## config.mk

```make
export PLATFORM = ihp-sg13g2
export DESIGN_NAME = traffic_gen
export DESIGN_NICKNAME = d
export VERILOG_FILES = /design/src/rtl/traffic_pkg.sv /design/src/rtl/lfsr32.sv /design/src/rtl/traffic_gen.sv
export SDC_FILE = /design/constraint.sdc
export NUM_CORES = 1
export LEC_CHECK = 0
export BUFFER_PORTS_ARGS = -buffer_cell sg13g2_buf_4
export CAP_MARGIN = 20
export CORE_MARGIN = 20
export CORE_UTILIZATION = 58
export DETAILED_ROUTE_END_ITERATION = 10
export PLACE_DENSITY = 0.93
export SYNTH_ARGS = -nofsm -noshare
export SYNTH_HDL_FRONTEND = slang
export SYNTH_SLANG_ARGS = --single-unit
export TNS_END_PERCENT = 30
```

## constraint.sdc

```tcl
create_clock -name clk -period 2 [get_ports clk]
set_input_delay 0.4 -clock clk [delete_from_list [all_inputs] [get_ports clk]]
set_output_delay 0.4 -clock clk [all_outputs]
set_load 0.02 [all_outputs]
```

## src/rtl/traffic_pkg.sv

```systemverilog
`default_nettype none
// ============================================================================
//  Module      : traffic_pkg
//  Description : Shared definitions for the on-chip traffic generator and
//                its matching checker. Provides the FSM state type, the
//                LFSR tap constant and the LFSR step function.
//  Revision    : 1.0 - initial release
// ============================================================================
package traffic_pkg;

  typedef enum logic [1:0] {
    IDLE = 2'd0,
    SEND = 2'd1,
    GAP  = 2'd2,
    DONE = 2'd3
  } tg_state_t;

  localparam logic [31:0] LFSR_TAPS = 32'h80200003;

  // Galois LFSR, shift right: the feedback taps are XORed in when the
  // bit shifted out is 1.
  function automatic logic [31:0] lfsr_next(input logic [31:0] cur);
    return (cur >> 1) ^ (cur[0] ? LFSR_TAPS : 32'h0);
  endfunction

endpackage : traffic_pkg
`default_nettype wire

```

## src/rtl/lfsr32.sv

```systemverilog
`default_nettype none
// ============================================================================
//  Module      : lfsr32
//  Description : 32-bit Galois LFSR with synchronous load and step enable.
//                A zero seed would lock the register, so it is replaced by 1.
//  Ports       : clk    - clock
//                rst_n  - asynchronous active-low reset (value <= SEED)
//                load   - load seed (takes priority over enable)
//                enable - advance one step
//                seed   - value loaded on load
//                value  - current LFSR state
//  Revision    : 1.0 - initial release
// ============================================================================
module lfsr32
  import traffic_pkg::*;
#(
  parameter logic [31:0] SEED = 32'hBAADF00D
) (
  input  logic        clk,
  input  logic        rst_n,
  input  logic        load,
  input  logic        enable,
  input  logic [31:0] seed,
  output logic [31:0] value
);

  localparam logic [31:0] c_reset_value = (SEED == 32'h0) ? 32'h1 : SEED;

  logic [31:0] r_value;

  always_ff @(posedge clk or negedge rst_n) begin
    if (!rst_n) begin
      r_value <= c_reset_value;
    end else if (load) begin
      r_value <= (seed == 32'h0) ? 32'h1 : seed;
    end else if (enable) begin
      r_value <= lfsr_next(r_value);
    end
  end

  assign value = r_value;

endmodule : lfsr32
`default_nettype wire

```

## src/rtl/traffic_gen.sv

```systemverilog
`default_nettype none
// ============================================================================
//  Module      : traffic_gen
//  Description : On-chip packet traffic source. After a start pulse it sends
//                a programmed number of LFSR-derived payload words to a fixed
//                destination over a valid/ready handshake, inserting a
//                programmable idle gap after every accepted word.
//  Ports       : clk          - clock
//                rst_n        - asynchronous active-low reset
//                i_start      - start pulse (honoured in IDLE/DONE only)
//                i_num_pkts   - packets to send, latched on start
//                i_dest       - destination node, latched on start
//                i_gap        - idle cycles after each packet, latched on start
//                o_data_out   - payload word
//                o_dest_out   - destination node
//                o_valid_out  - payload valid
//                o_ready_in   - downstream ready (input)
//                o_busy       - high in SEND and GAP
//                o_done       - high in DONE
//                o_sent_count - handshakes completed in the current run
//  Revision    : 1.0 - initial release
// ============================================================================
module traffic_gen
  import traffic_pkg::*;
#(
  parameter int          WIDTH_DATA    = 16,
  parameter int          ADDRESS_WIDTH = 4,
  parameter logic [31:0] SEED          = 32'hBAADF00D,
  parameter int          WIDTH_COUNT   = 16
) (
  input  logic                     clk,
  input  logic                     rst_n,
  input  logic                     i_start,
  input  logic [WIDTH_COUNT-1:0]   i_num_pkts,
  input  logic [ADDRESS_WIDTH-1:0] i_dest,
  input  logic [3:0]               i_gap,
  output logic [WIDTH_DATA-1:0]    o_data_out,
  output logic [ADDRESS_WIDTH-1:0] o_dest_out,
  output logic                     o_valid_out,
  input  logic                     o_ready_in,
  output logic                     o_busy,
  output logic                     o_done,
  output logic [WIDTH_COUNT-1:0]   o_sent_count
);

  localparam logic [31:0] c_seed = (SEED == 32'h0) ? 32'h1 : SEED;

  tg_state_t                r_state;
  logic [WIDTH_COUNT-1:0]   r_num;
  logic [3:0]               r_gap;
  logic [3:0]               r_gap_cnt;
  logic [WIDTH_COUNT-1:0]   r_sent;
  logic [WIDTH_DATA-1:0]    r_data;
  logic [ADDRESS_WIDTH-1:0] r_dest;
  logic                     r_valid;
  logic                     r_busy;
  logic                     r_done;

  logic                     w_start_accept;
  logic                     w_handshake;
  logic                     w_last;
  logic [31:0]              w_lfsr;
  logic [31:0]              w_lfsr_nxt;
  logic [WIDTH_COUNT-1:0]   w_sent_inc;

  assign w_start_accept = i_start && ((r_state == IDLE) || (r_state == DONE));
  // r_valid is only ever high in SEND, so no state qualifier is needed.
  assign w_handshake    = r_valid && o_ready_in;
  assign w_sent_inc     = r_sent + 1'b1;
  assign w_last         = (w_sent_inc == r_num);
  assign w_lfsr_nxt     = lfsr_next(w_lfsr);

  lfsr32 #(
    .SEED (c_seed)
  ) u_lfsr (
    .clk    (clk),
    .rst_n  (rst_n),
    .load   (w_start_accept),
    .enable (w_handshake),
    .seed   (c_seed),
    .value  (w_lfsr)
  );

  // Only the low payload bits of the next LFSR state feed the data register.
  generate
    if (WIDTH_DATA < 32) begin : g_unused_hi
      logic w_unused_hi;
      assign w_unused_hi = ^w_lfsr_nxt[31:WIDTH_DATA];
    end
  endgenerate

  // The payload register mirrors the low LFSR bits: loaded with the seed on
  // start and with the next LFSR value on each handshake, so it stays stable
  // across stalls and reads zero out of reset.
  always_ff @(posedge clk or negedge rst_n) begin
    if (!rst_n) begin
      r_state   <= IDLE;
      r_num     <= '0;
      r_gap     <= '0;
      r_gap_cnt <= '0;
      r_sent    <= '0;
      r_data    <= '0;
      r_dest    <= '0;
      r_valid   <= 1'b0;
      r_busy    <= 1'b0;
      r_done    <= 1'b0;
    end else begin
      case (r_state)
        IDLE, DONE: begin
          if (i_start) begin
            r_num     <= i_num_pkts;
            r_gap     <= i_gap;
            r_dest    <= i_dest;
            r_sent    <= '0;
            r_gap_cnt <= '0;
            r_data    <= c_seed[WIDTH_DATA-1:0];
            if (i_num_pkts == '0) begin
              r_state <= DONE;
              r_valid <= 1'b0;
              r_busy  <= 1'b0;
              r_done  <= 1'b1;
            end else begin
              r_state <= SEND;
              r_valid <= 1'b1;
              r_busy  <= 1'b1;
              r_done  <= 1'b0;
            end
          end
        end

        SEND: begin
          if (w_handshake) begin
            r_sent <= w_sent_inc;
            r_data <= w_lfsr_nxt[WIDTH_DATA-1:0];
            if (w_last) begin
              r_state <= DONE;
              r_valid <= 1'b0;
              r_busy  <= 1'b0;
              r_done  <= 1'b1;
            end else if (r_gap != 4'd0) begin
              r_state   <= GAP;
              r_valid   <= 1'b0;
              r_gap_cnt <= r_gap;
            end
          end
        end

        GAP: begin
          // Counter starts at gap and leaves at 1: exactly gap idle cycles.
          if (r_gap_cnt == 4'd1) begin
            r_state <= SEND;
            r_valid <= 1'b1;
          end else begin
            r_gap_cnt <= r_gap_cnt - 4'd1;
          end
        end

        default: begin
          r_state <= IDLE;
          r_valid <= 1'b0;
          r_busy  <= 1'b0;
          r_done  <= 1'b0;
        end
      endcase
    end
  end

  assign o_data_out   = r_data;
  assign o_dest_out   = r_dest;
  assign o_valid_out  = r_valid;
  assign o_busy       = r_busy;
  assign o_done       = r_done;
  assign o_sent_count = r_sent;

endmodule : traffic_gen
`default_nettype wire

```

* After elaboration in Yosys (flattened, before gate mapping)
Index checks and enable logic that the tools add are counted.
** Storage, ports and cells
- Latch bits :: 0
- Memory bits (writable) :: 0
- Output and inout port bits :: 39
- Memories :: 0
- Logic and storage cells :: 78
- ROM bits :: 0
- Bits in registers :: 97
** Cells by class
- Add/subtract/negate cells :: 2
- Multipliers :: 0
- Equality and inequality tests :: 13
- Div/mod/pow operators :: 0
- $lt $le $gt $ge :: 0
- Reductions and logical operators :: 14
- Bitwise operators :: 1
- Mux-type cells :: 37
- Shift-type cells :: 0
** Operator list (count)
- 32-bit two-way mux :: 3
- 16-bit two-way mux :: 4
- 16-bit one-hot mux with 2 select lines :: 2
- 31-bit by 32-bit bitwise XOR with 32-bit output :: 1
- 4-bit two-way mux :: 5
- 16-bit by 1-bit adder with 16-bit output, second input constant :: 1
- 16-bit equality test :: 1
- 16-bit zero test :: 1
- 1-bit two-way mux :: 12
- 2-bit two-way mux :: 6
- 2-bit inequality test, second input constant :: 6
- 4-bit one-hot mux with 3 select lines :: 1
- 4-bit AND reduction :: 2
- 2-bit one-hot mux with 3 select lines :: 1
- 5-bit AND reduction :: 1
- 2-bit equality test, second input constant :: 2
- 4-bit by 1-bit equality test with 1-bit output, second input constant :: 1
- 1-bit one-hot mux with 2 select lines :: 2
- 2-bit nonzero test :: 2
- 4-bit nonzero test :: 1
- 4-bit by 1-bit subtractor with 4-bit output, second input constant :: 1
- 3-bit inequality test, second input constant :: 1
- 1-bit one-hot mux with 3 select lines :: 1
- 3-bit AND reduction :: 1
- 7 further kinds :: 8

* Longest topological paths before layout
Gate-level depths: netlist of the first run.
- Depth in word-level cells :: 5
- Mapped depth :: 11
- Depth with buffers taken out :: 8

* Hierarchy
Synthesis of the first run repeated with hierarchy kept, for this count alone.
** Unflattened totals
- Cells, all modules :: 570
- Area total of the unflattened synthesis :: 9481.2 µm²
** By module, submodules not included
- traffic_gen :: cells an instance 382, times used 1, area each 6362.3 µm²
- lfsr32 :: cells an instance 188, times used 1, area each 3119.0 µm²

* Worst setup path after synthesis of the first run
No wires, ideal clock.
- Path kind :: flip-flop to flip-flop
- Start point :: register r_sent[6] (netlist: o_sent_count[6])
- End point :: register r_gap_cnt[3]
- Slack :: 0.258 ns
- Arrival time :: 1.614 ns
- Data required time :: 1.871 ns
- Cell stages (with the launch flop) :: 12
- Library setup time :: 0.129 ns
- Path through :: dfrbpq_1 > buf_8 > nand4_1 > nor2_1 > and3_1 > buf_1 > xnor2_1 > nor4_1 > nand4_1 > buf_4 > mux2_1 > o21ai_1
** Between the ends
- Word-level cells in the longest chain between the ends :: 4
** RTL lines
- start, declared :: RTL line traffic_gen.sv:52 : logic [WIDTH_COUNT-1:0] r_sent;
- start signal, assigned :: RTL line traffic_gen.sv:133 : r_sent <= w_sent_inc;
- 16-bit by 1-bit adder with 16-bit output :: RTL line traffic_gen.sv:69 : assign w_sent_inc = r_sent + 1'b1;
- 16-bit equality test :: RTL line traffic_gen.sv:70 : assign w_last = (w_sent_inc == r_num);
- 2-bit inequality test (no source line)
- 5-bit AND reduction (no source line)
- end signal, assigned :: RTL line traffic_gen.sv:143 : r_gap_cnt <= r_gap;
- end signal, assigned :: RTL line traffic_gen.sv:154 : r_gap_cnt <= r_gap_cnt - 4'd1;
- end, declared :: RTL line traffic_gen.sv:51 : logic [3:0] r_gap_cnt;
Every way passes these cells.
A chain may end at the register's enable or synchronous reset.

* Worst setup path in the final report of the first run
- Start point :: register r_sent[3] (netlist: o_sent_count[3])
- End point :: register r_gap_cnt[3]
The elaborated chain is that of the path after synthesis.

==> results of run 1 <==
## worst paths after layout
kind                            slack, ps                      endpoint  cells past startpoint
worst max-delay path                   90      r_gap_cnt[3]$_DFFE_PN0P_                     10
worst min register to register        300    o_data_out[11]$_DFFE_PN0P_                      2
worst min-delay path                  240          r_num[9]$_DFFE_PN0P_                      3
max in group asynchronous            1180         r_num[15]$_DFFE_PN0P_                      3
worst max register to register         90      r_gap_cnt[3]$_DFFE_PN0P_                     10
min in group asynchronous             390  u_lfsr.value[11]$_DFFE_PN0P_                      2
## state kept, by name, indices dropped and copies added (netlist names)
register,cells
o_data_out,16
o_dest_out,4
o_valid_out,1
o_done,1
o_sent_count,16
r_gap_cnt,4
r_state,2
u_lfsr.value,32
r_gap,4
o_busy,1
r_num,16
## synthesized netlist by cell type (all sizes together) (9+ instances only)
| library cell | instances |
|---|---|
| xnor2 | 17 |
| nor2 | 60 |
| nand3 | 26 |
| mux2 | 26 |
| nand2 | 54 |
| a21oi | 48 |
| nor3 | 9 |
| inv | 28 |
| o21ai | 48 |
| dfrbpq | 97 |
| buf | 38 |
## worst min-delay path: stages
cell	delay (ps)
buf_4	60
nand2_1	30
o21ai_1	50
## routing by layer
metal / vias to the layer above / track usage [%]
Metal1: 2050 / -
Metal2: 1940 / 24.3
Metal3: 175 / 12.7
Metal4: 4 / 0.572
Metal5: - / 0
## kinds of logic (layout without fill, tap and decap cells)
| logic type | after synthesis | in the layout | synth area share [%] |
|---|---|---|---|
| compound gates | 110 | 110 | 11.9 |
| buf+inv | 66 | 188 | 5.86 |
| flops | 97 | 97 | 54.4 |
| xor+xnor | 23 | 23 | 3.82 |
| simple gates | 191 | 191 | 18.6 |
| mux | 26 | 26 | 5.40 |
## cells in the final DEF (no fill, tap or decap)
cell type	n
dfrbpq_1	97
buf_4	68
nor2_1	59
buf_1	57
nand2_1	54
a21oi_1	48
o21ai_1	48
inv_1	43
mux2_1	26
nand3_1	26
xnor2_1	17
buf_8	16
nor3_1	8
nand4_1	8
a22oi_1	8
nor4_1	7
xor2_1	6
nand2b_1	6
and3_1	5
nor2b_1	5
buf_2	4
and2_1	3
a21o_1	3
and4_1	3
a221oi_1	3
or3_1	2
nor4_2	1
nor2_2	1
nand3b_1	1
or2_1	1
nor3_2	1
## power breakdown
group / switching, mW / internal, mW
logic: 1.02 / 0.821
clock network: 0.492 / 0.627
registers: 0.333 / 3.54
## layout make-up
| cell class | count | area share [%] |
|---|---|---|
| flip-flops and latches | 97 | 46.3 |
| clock buffers | 17 | 3.82 |
| inverters | 28 | 1.48 |
| repair buffers | 128 | 13.9 |
| clock inverters | 15 | 0.795 |
| multi-input cells | 350 | 33.8 |
## timing repair
action                                  CTS  global route
hold endpoints to repair                  0             0
setup buffers                             0             6
endpoints found under the setup margin    0             9
## through the flow
step / setup TNS [ps] / total power, mW / std cells / util [%]
floorplan: 0 / 5.04 / 513 / -
global placement: 0 / 5.58 / 597 / 67.9
detailed placement: 0 / 5.71 / 597 / 67.9
CTS: 0 / 6.84 / 629 / 71.2
global route: -11.7 / 7.16 / 635 / 71.6
finish: 0 / 6.84 / 635 / 71.6
==> reports/qor.yml, run 1 <==
nFillCells: 607
dieArea_sq_um: 26500
wl_metal2_um: 9260
synthesis.area_sq_um: 8730
ys_ff_latch: 97
coreArea_sq_um: 14300
cts_made_buffers: 17
ant_nets: 0
synth.distinct_cells: 31
synthesis.instances: 513
n_antenna_cell: 0
hold_violations: 0
multi_input_area_sq_um: 3470
min_path_type: "primary input to flip-flop"
drv_fanout: 1
clock_latency_ps: 340
cts_tree: "built"
area_growth_pct: 17.6
drv_slew: 0
wl_metal3_um: 6870
finalSetupViolCount: 0
violations: "max-fanout violations"
syn_nets: 541
gp_congestion: 0.486
crit_path_max_incr_delay_ps: 280
hpwl_um: 12900
yosys.area.top_type_share_pct: 54.4
cts.hold.buffers_added: 0
dpl_cell_area_sq_um: 9740
post_cts_resized: 0
crit_path_frequent_cell: "buf_1"
min-delay-start: "i_num_pkts[9]"
min_period_over_period_pct: 95.5
slew_headroom_pct: 85.0
final_nets: 650
dr_wl_metal4_um: 944
routed_wl_um: 17100
status: "complete, but fails checks"
clkSinkCount: 97
crit_arrival_ps: 2130
cts_root_buffer: "buf_4"
fin_area_sq_um: 10300
htreeDepth: 4
leakage_nw: 332
yosys_warnings: 1
critPathMaxFanout: 8
viasPerCell: 6.57
grt_pass1_wl_um: 27200
crit-reg2reg-launch: "o_sent_count[3]$_DFFE_PN0P_"
tapCellCount: 0
dr.pass1.iters: 4
vias: 4169
final.setup.worst_slack_ps: 89.3
holdWs_ps: 244
route.detailed.drc: 0
track_usage_pct: 9.02
row_count: 31
synth_top_cell_by_area: "dfrbpq_1"
path_class: "flip-flop to flip-flop"
fmax_ghz: 0.523
clkTransAtPathRegs_ps: 40
antenna_found_initial: 0
final_layout_size_suffix_gt1_share_pct: 14.3
path_cells: "buf_1 > nand2_1 > nor2_2 > xnor2_1 > a21oi_1 > nor4_1 > nand4_1 > buf_1 > mux2_1 > o21ai_1"
routed.top_layer: "Metal5"
io-pin-count: 67
chipWidth_um: 163
crit_buf_inv: 2
peakVddDrop_v: 0.0130
grt_max_degree: 17
seq_area_sq_um: 4750
worstSetupEndpointType: "flip-flop"
clockBufferDepth: 2
synthFlopType: "dfrbpq_1"
port_buffers: 66
max_cap_violations: 0
start_kind: "flip-flop"
post-route-min-period_ps: 1910
cp_slowest_cell: "nor4_1"
post-place-ws_ps: 50.6
power_per_cell_area_nw_per_um2: 666
grt_pass1_vias: 4057
dieHeight_um: 163
tightest_slew_ps: 376
cpLargestDelayFamily: "simple AND/OR/NAND/NOR gates"
fin_skew_ps: 3.93
drt_iter0_markers: 313
crit_path_start: "o_sent_count[3]$_DFFE_PN0P_"
start_util_pct: 60.9
routedWlPerCell_um: 26.9
seq_area_frac_synth_pct: 54.4
avgSynthCellArea_sq_um: 17.0
yosys-top-cells-area: "dfrbpq_1 54%, mux2_1 5.4%, a21oi_1 5.0%, o21ai_1 5.0%, nor2_1 4.9%"
gr-total-overflow: 0
crit_required_ps: 2210
(Power assumes the default switching activity.)
==> inputs of run 2 (changes only) <==
- SYNTH_HIERARCHICAL: unset -> 1
==> reports/qor.yml, run 2 <==
crit_arrival_ps: 2100
chipWidth_um: 168
r2r_cells: 8
p_int_mw: 5.45
min_period_over_period_pct: 94.0
path_cells: "nand4_1 > nor3_2 > mux2_1 > a22oi_1 > nand4_1 > buf_4 > and2_1 > a21o_1"
start_kind: "flip-flop"
r2r_end: "o_busy$_DFFE_PN0P_"
io-pin-count: 67
clockBufferDepth: 2
viasPerCell: 6.13
tightest_slew_ps: 330
routed_wl_um: 19300
fin_setup_tns_ps: 0
n_antenna_cell: 0
holdWs_ps: 223
finalSetupViolCount: 0
hpwl_um: 15000
slew_headroom_pct: 86.8
crit_path_frequent_cell: "nand4_1"
yosys_warnings: 4
synthesis.instances: 568
post-route-min-period_ps: 1880
final_cell_mix: "97 x dfrbpq_1, 72 x o21ai_1, 69 x buf_4, 66 x inv_1, 56 x buf_1"
final_layout_size_suffix_gt1_share_pct: 13.1
largest_register_ffs: 32
coreArea_sq_um: 15900
cts_root_buffer: "buf_4"
grt_pass1_wl_um: 30900
holdPathEnd: "r_gap[1]$_DFFE_PN0P_"
crit_path_max_incr_delay_ps: 330
start_util_pct: 59.7
gp_congestion: 0.549
dr.pass1.iters: 4
fin_util_pct: 72.7
cts.hold.buffers_added: 0
numPlacedInstances: 728
avgSynthCellArea_sq_um: 16.7
max_flop_register: "u_lfsr/value"
p_sw_share_pct: 28.5
htreeDepth: 4
path_class: "flip-flop to flip-flop"
fmax_ghz: 0.532
max_cap_violations: 0
final_common_cell: "dfrbpq_1"
grt_max_degree: 17
status: "complete, but fails checks"
cp_slowest_cell: "nand4_1"
hold_violations: 0
dieArea_sq_um: 28200
dr_wl_metal4_um: 1150
min-delay-start: "i_gap[1]"
whs_path_depth: 3
final_nets: 776
rsz0062_at_grt: "false"
clock_power_share_pct: 14.7
p_comb_share_pct: 31.9
peakVddDrop_v: 0.00673
wl_metal3_um: 7600
min_path_type: "primary input to flip-flop"
dieHeight_um: 168
p_sw_mw: 2.18
port_buffers: 66
clkTransAtPathRegs_ps: 40
drv_fanout: 1
routedWlPerCell_um: 25.3
stdcell_count: 761
vias: 4666
wl_metal2_um: 10500
antenna_found_initial: 0
leakage_nw: 351
fin_skew_ps: 4.93
ant_nets: 0
track_usage_pct: 9.44
cts_tree: "built"
crit-reg2reg-launch: "o_sent_count[3]$_DFFE_PN0P_"
crit_required_ps: 2220
tapCellCount: 0
rrSetupSlack_ps: 120
critPathMaxFanout: 8
power_per_cell_area_nw_per_um2: 662
area_growth_pct: 21.8
grt_pass1_vias: 4594
drt_iter0_markers: 329
synthesis.area_sq_um: 9470
worstSetupEndpointType: "flip-flop"
clkSinkCount: 97
route.detailed.drc: 0
row_count: 33
gr-total-overflow: 0
pwr-share-seq_pct: 53.4
drv_slew: 0
clock_latency_ps: 340
cts_made_buffers: 17
violations: "max-fanout violations"
## run 2: layer usage
| metal | up-vias | GRT usage (%) | part of all wire, % |
|---|---|---|---|
| Metal1 | 2346 | - | - |
| Metal3 | 201 | 12.8 | 39 |
| Metal5 | - | 0 | 0 |
| Metal2 | 2119 | 26.3 | 55 |
| Metal4 | 0 | 0.420 | 6.0 |
## run 2: timing repair
action,in CTS,in global routing
setup endpoints to repair,0,8
gates resized for setup,0,0
setup buffers,0,1
## run 2: power by group through the flow
| stage | Sequential (mW) | Clock, mW | Combinational, mW |
|---|---|---|---|
| after global routing | 4.14 | 1.22 | 2.67 |
| after CTS | 4.08 | 1.14 | 2.42 |
| after global placement | 4.06 | 0 | 2.26 |
| after floorplan | 4.09 | 0 | 1.59 |
| final | 4.08 | 1.12 | 2.43 |
| after detailed placement | 4.10 | 0 | 2.39 |
## run 2: layout make-up
type,instances,area [sq um]
Sequential cell,97,4750
Fill cell,687,4330
Multi-Input combinational cell,388,4130
Timing Repair Buffer,130,1450
Tie cell,63,457
Clock buffer,17,392
Inverter,51,278
Clock inverter,15,81.6
## run 2: how the worst max path moves through the flow
stage                           startpoint                      to  slack, ps  depth (start not counted)
2_1_floorplan  o_sent_count[1]$_DFFE_PN0P_      o_busy$_DFFE_PN0P_        360                          9
3_3_place_gp   o_sent_count[3]$_DFFE_PN0P_      o_busy$_DFFE_PN0P_        200                          7
3_5_place_dp   o_sent_count[2]$_DFFE_PN0P_      o_busy$_DFFE_PN0P_        100                          7
4_1_cts        o_sent_count[2]$_DFFE_PN0P_      o_busy$_DFFE_PN0P_         40                          7
5_1_grt        o_sent_count[3]$_DFFE_PN0P_  r_state[1]$_DFFE_PN0P_         40                          8
6_report       o_sent_count[3]$_DFFE_PN0P_      o_busy$_DFFE_PN0P_        120                          8
## run 2: per-stage QoR
step,instance area [sq um],power [mW],setup WS [ps]
global placement,11000,6.32,203
floorplan,9910,5.67,355
global route,11500,8.03,36.1
detailed placement,11000,6.49,103
finish,11500,7.63,120
CTS,11500,7.63,37.7
## run 2: worst max-delay path: cells and delay by family (launching register included)
kind	cells	cell delay, ps
AND/OR/NAND/NOR	4	910
flip-flops	1	250
AO/OA/AOI/OAI	2	240
multiplexers	1	230
buffers and inverters	1	130
==> inputs of run 3 (changes only) <==
- ABC_AREA: unset -> 1
- HOLD_SLACK_MARGIN: unset -> 0.06
==> reports/qor.yml, run 3 <==
final_layout_size_suffix_gt1_share_pct: 15.2
start_util_pct: 60.0
io-pin-count: 67
ant_nets: 0
routed_wl_um: 19700
row_count: 32
p_total_mw: 7.35
finalSetupViolCount: 9
max_flop_register: "u_lfsr/value"
track_usage_pct: 9.67
hpwl_um: 14700
gr-total-overflow: 0
wl_metal3_um: 7290
min_path_type: "primary input to flip-flop"
dieHeight_um: 165
n_antenna_cell: 0
crit_required_ps: 2220
seq_area_sq_um: 4760
slew_headroom_pct: 86.2
drt_iter0_markers: 444
routed.top_layer: "Metal5"
dr_wl_metal4_um: 1870
rsz0062_at_grt: "true"
cts_tree: "built"
htreeDepth: 4
nFillCells: 586
cts_root_buffer: "buf_4"
crit_arrival_ps: 2370
r2r_cells: 22
status: "complete, but fails checks"
hold_violations: 0
final_nets: 830
path_class: "flip-flop to flip-flop"
start_kind: "flip-flop"
viasPerCell: 5.93
vias: 4830
chipWidth_um: 165
drv_slew: 0
drv_fanout: 1
port_buffers: 66
synthesis.area_sq_um: 9060
clkSinkCount: 97
max_cap_violations: 0
dieArea_sq_um: 27200
tapCellCount: 0
synthesis.instances: 615
coreArea_sq_um: 15100
dr.pass1.iters: 5
cts_made_buffers: 17
wl_metal2_um: 10500
final_common_cell: "nand2_1"
fin_skew_ps: 5.62
route.detailed.drc: 0
area_growth_pct: 24.6
antenna_found_initial: 0
clock_latency_ps: 350
grt_pass1_vias: 4526
fmax_ghz: 0.465
worstSetupEndpointType: "flip-flop"
gp_congestion: 0.470
grt_pass1_wl_um: 29800
min_period_over_period_pct: 108
post-route-min-period_ps: 2150
whs_path_depth: 3
largest_register_ffs: 32
dpl_cell_area_sq_um: 10600
routedWlPerCell_um: 24.1
critPathMaxFanout: 4
grt_max_degree: 17
final.setup.worst_slack_ps: -152
leakage_nw: 327
peakVddDrop_v: 0.0176
violations: "max-fanout violations, negative setup slack"
fin_area_sq_um: 11300
clkTransAtPathRegs_ps: 40
power_per_cell_area_nw_per_um2: 650
tightest_slew_ps: 347
avgSynthCellArea_sq_um: 14.7
yosys_warnings: 4
clockBufferDepth: 2
final_cell_mix: "162 x nand2_1, 112 x inv_1, 94 x dfrbpq_1, 68 x buf_4, 61 x buf_1"
multi_input_area_sq_um: 3610
## run 3: final cells by class
type,count,share of cell area (%)
Tie cell,54,3.47
Clock inverter,15,0.723
Inverter,99,4.80
Sequential cell,97,42.1
Multi-Input combinational cell,398,31.9
Timing Repair Buffer,135,13.5
Clock buffer,17,3.47
## run 3: worst paths after layout
| kind | start | endpoint | slack (ps) |
|---|---|---|---|
| setup reg to reg | o_sent_count[3]$_DFFE_PN0P_ | r_state[1]$_DFFE_PN0P_ | -150 |
| setup / recovery | o_sent_count[3]$_DFFE_PN0P_ | r_state[1]$_DFFE_PN0P_ | -150 |
| hold / removal | i_num_pkts[8] | r_num[8]$_DFFE_PN0P_ | 220 |
| min in group asynchronous | rst_n | u_lfsr/value[8]$_DFFE_PN0P_ | 430 |
| max in group asynchronous | rst_n | r_state[1]$_DFFE_PN0P_ | 1190 |
| hold reg to reg | u_lfsr/value[20]$_DFFE_PN0P_ | u_lfsr/value[19]$_DFFE_PN1P_ | 280 |
## run 3: timing repair
| action | CTS | global route |
|---|---|---|
| hold buffers | 0 | 0 |
| setup buffers | 7 | 8 |
| setup endpoints to repair | 9 | 9 |
| pin swaps | 8 | 12 |
| resized for setup | 12 | 22 |
## run 3: per-layer routing
metal   global-route usage, %  vias to the layer above
Metal1                      -                     2360
Metal2                   27.2                     2170
Metal3                   12.6                      293
Metal4                  0.608                        7
Metal5                      0                        -
## run 3: critical path: stages, from the launching register on
cell and delay, ps:
dfrbpq_1 200, inv_1 130, nor3_1 80, nand2_1 100, buf_1 100, buf_1 70, nand2_2 70, nand2_1 70
nand2_1 70, nor2_1 70, nand2_1 50, nor2_1 60, nand2_1 60, nor2_1 60, nand2_1 70, nor2_2 60
nand3_1 90, nor2b_2 80, nand3_1 110, buf_4 110, nand2_2 60, nand3_1 150, nand2_2 90
## run 3: stage by stage
step	cells	utilization [%]	hold slack, ps	TNS, ps	setup WS (ps)
detailed placement	768	70.0	272	-944	-174
global route	815	74.8	198	-1900	-296
CTS	807	73.8	213	-13.1	-13.1
finish	815	74.8	223	-714	-152
global placement	768	70.0	269	0	37.3
floorplan	667	-	259	-27.0	-6.74
## run 3: where the power goes
part,switching [mW],internal [mW]
Sequential,0.339,3.68
Combinational,1.30,0.890
Clock,0.507,0.628
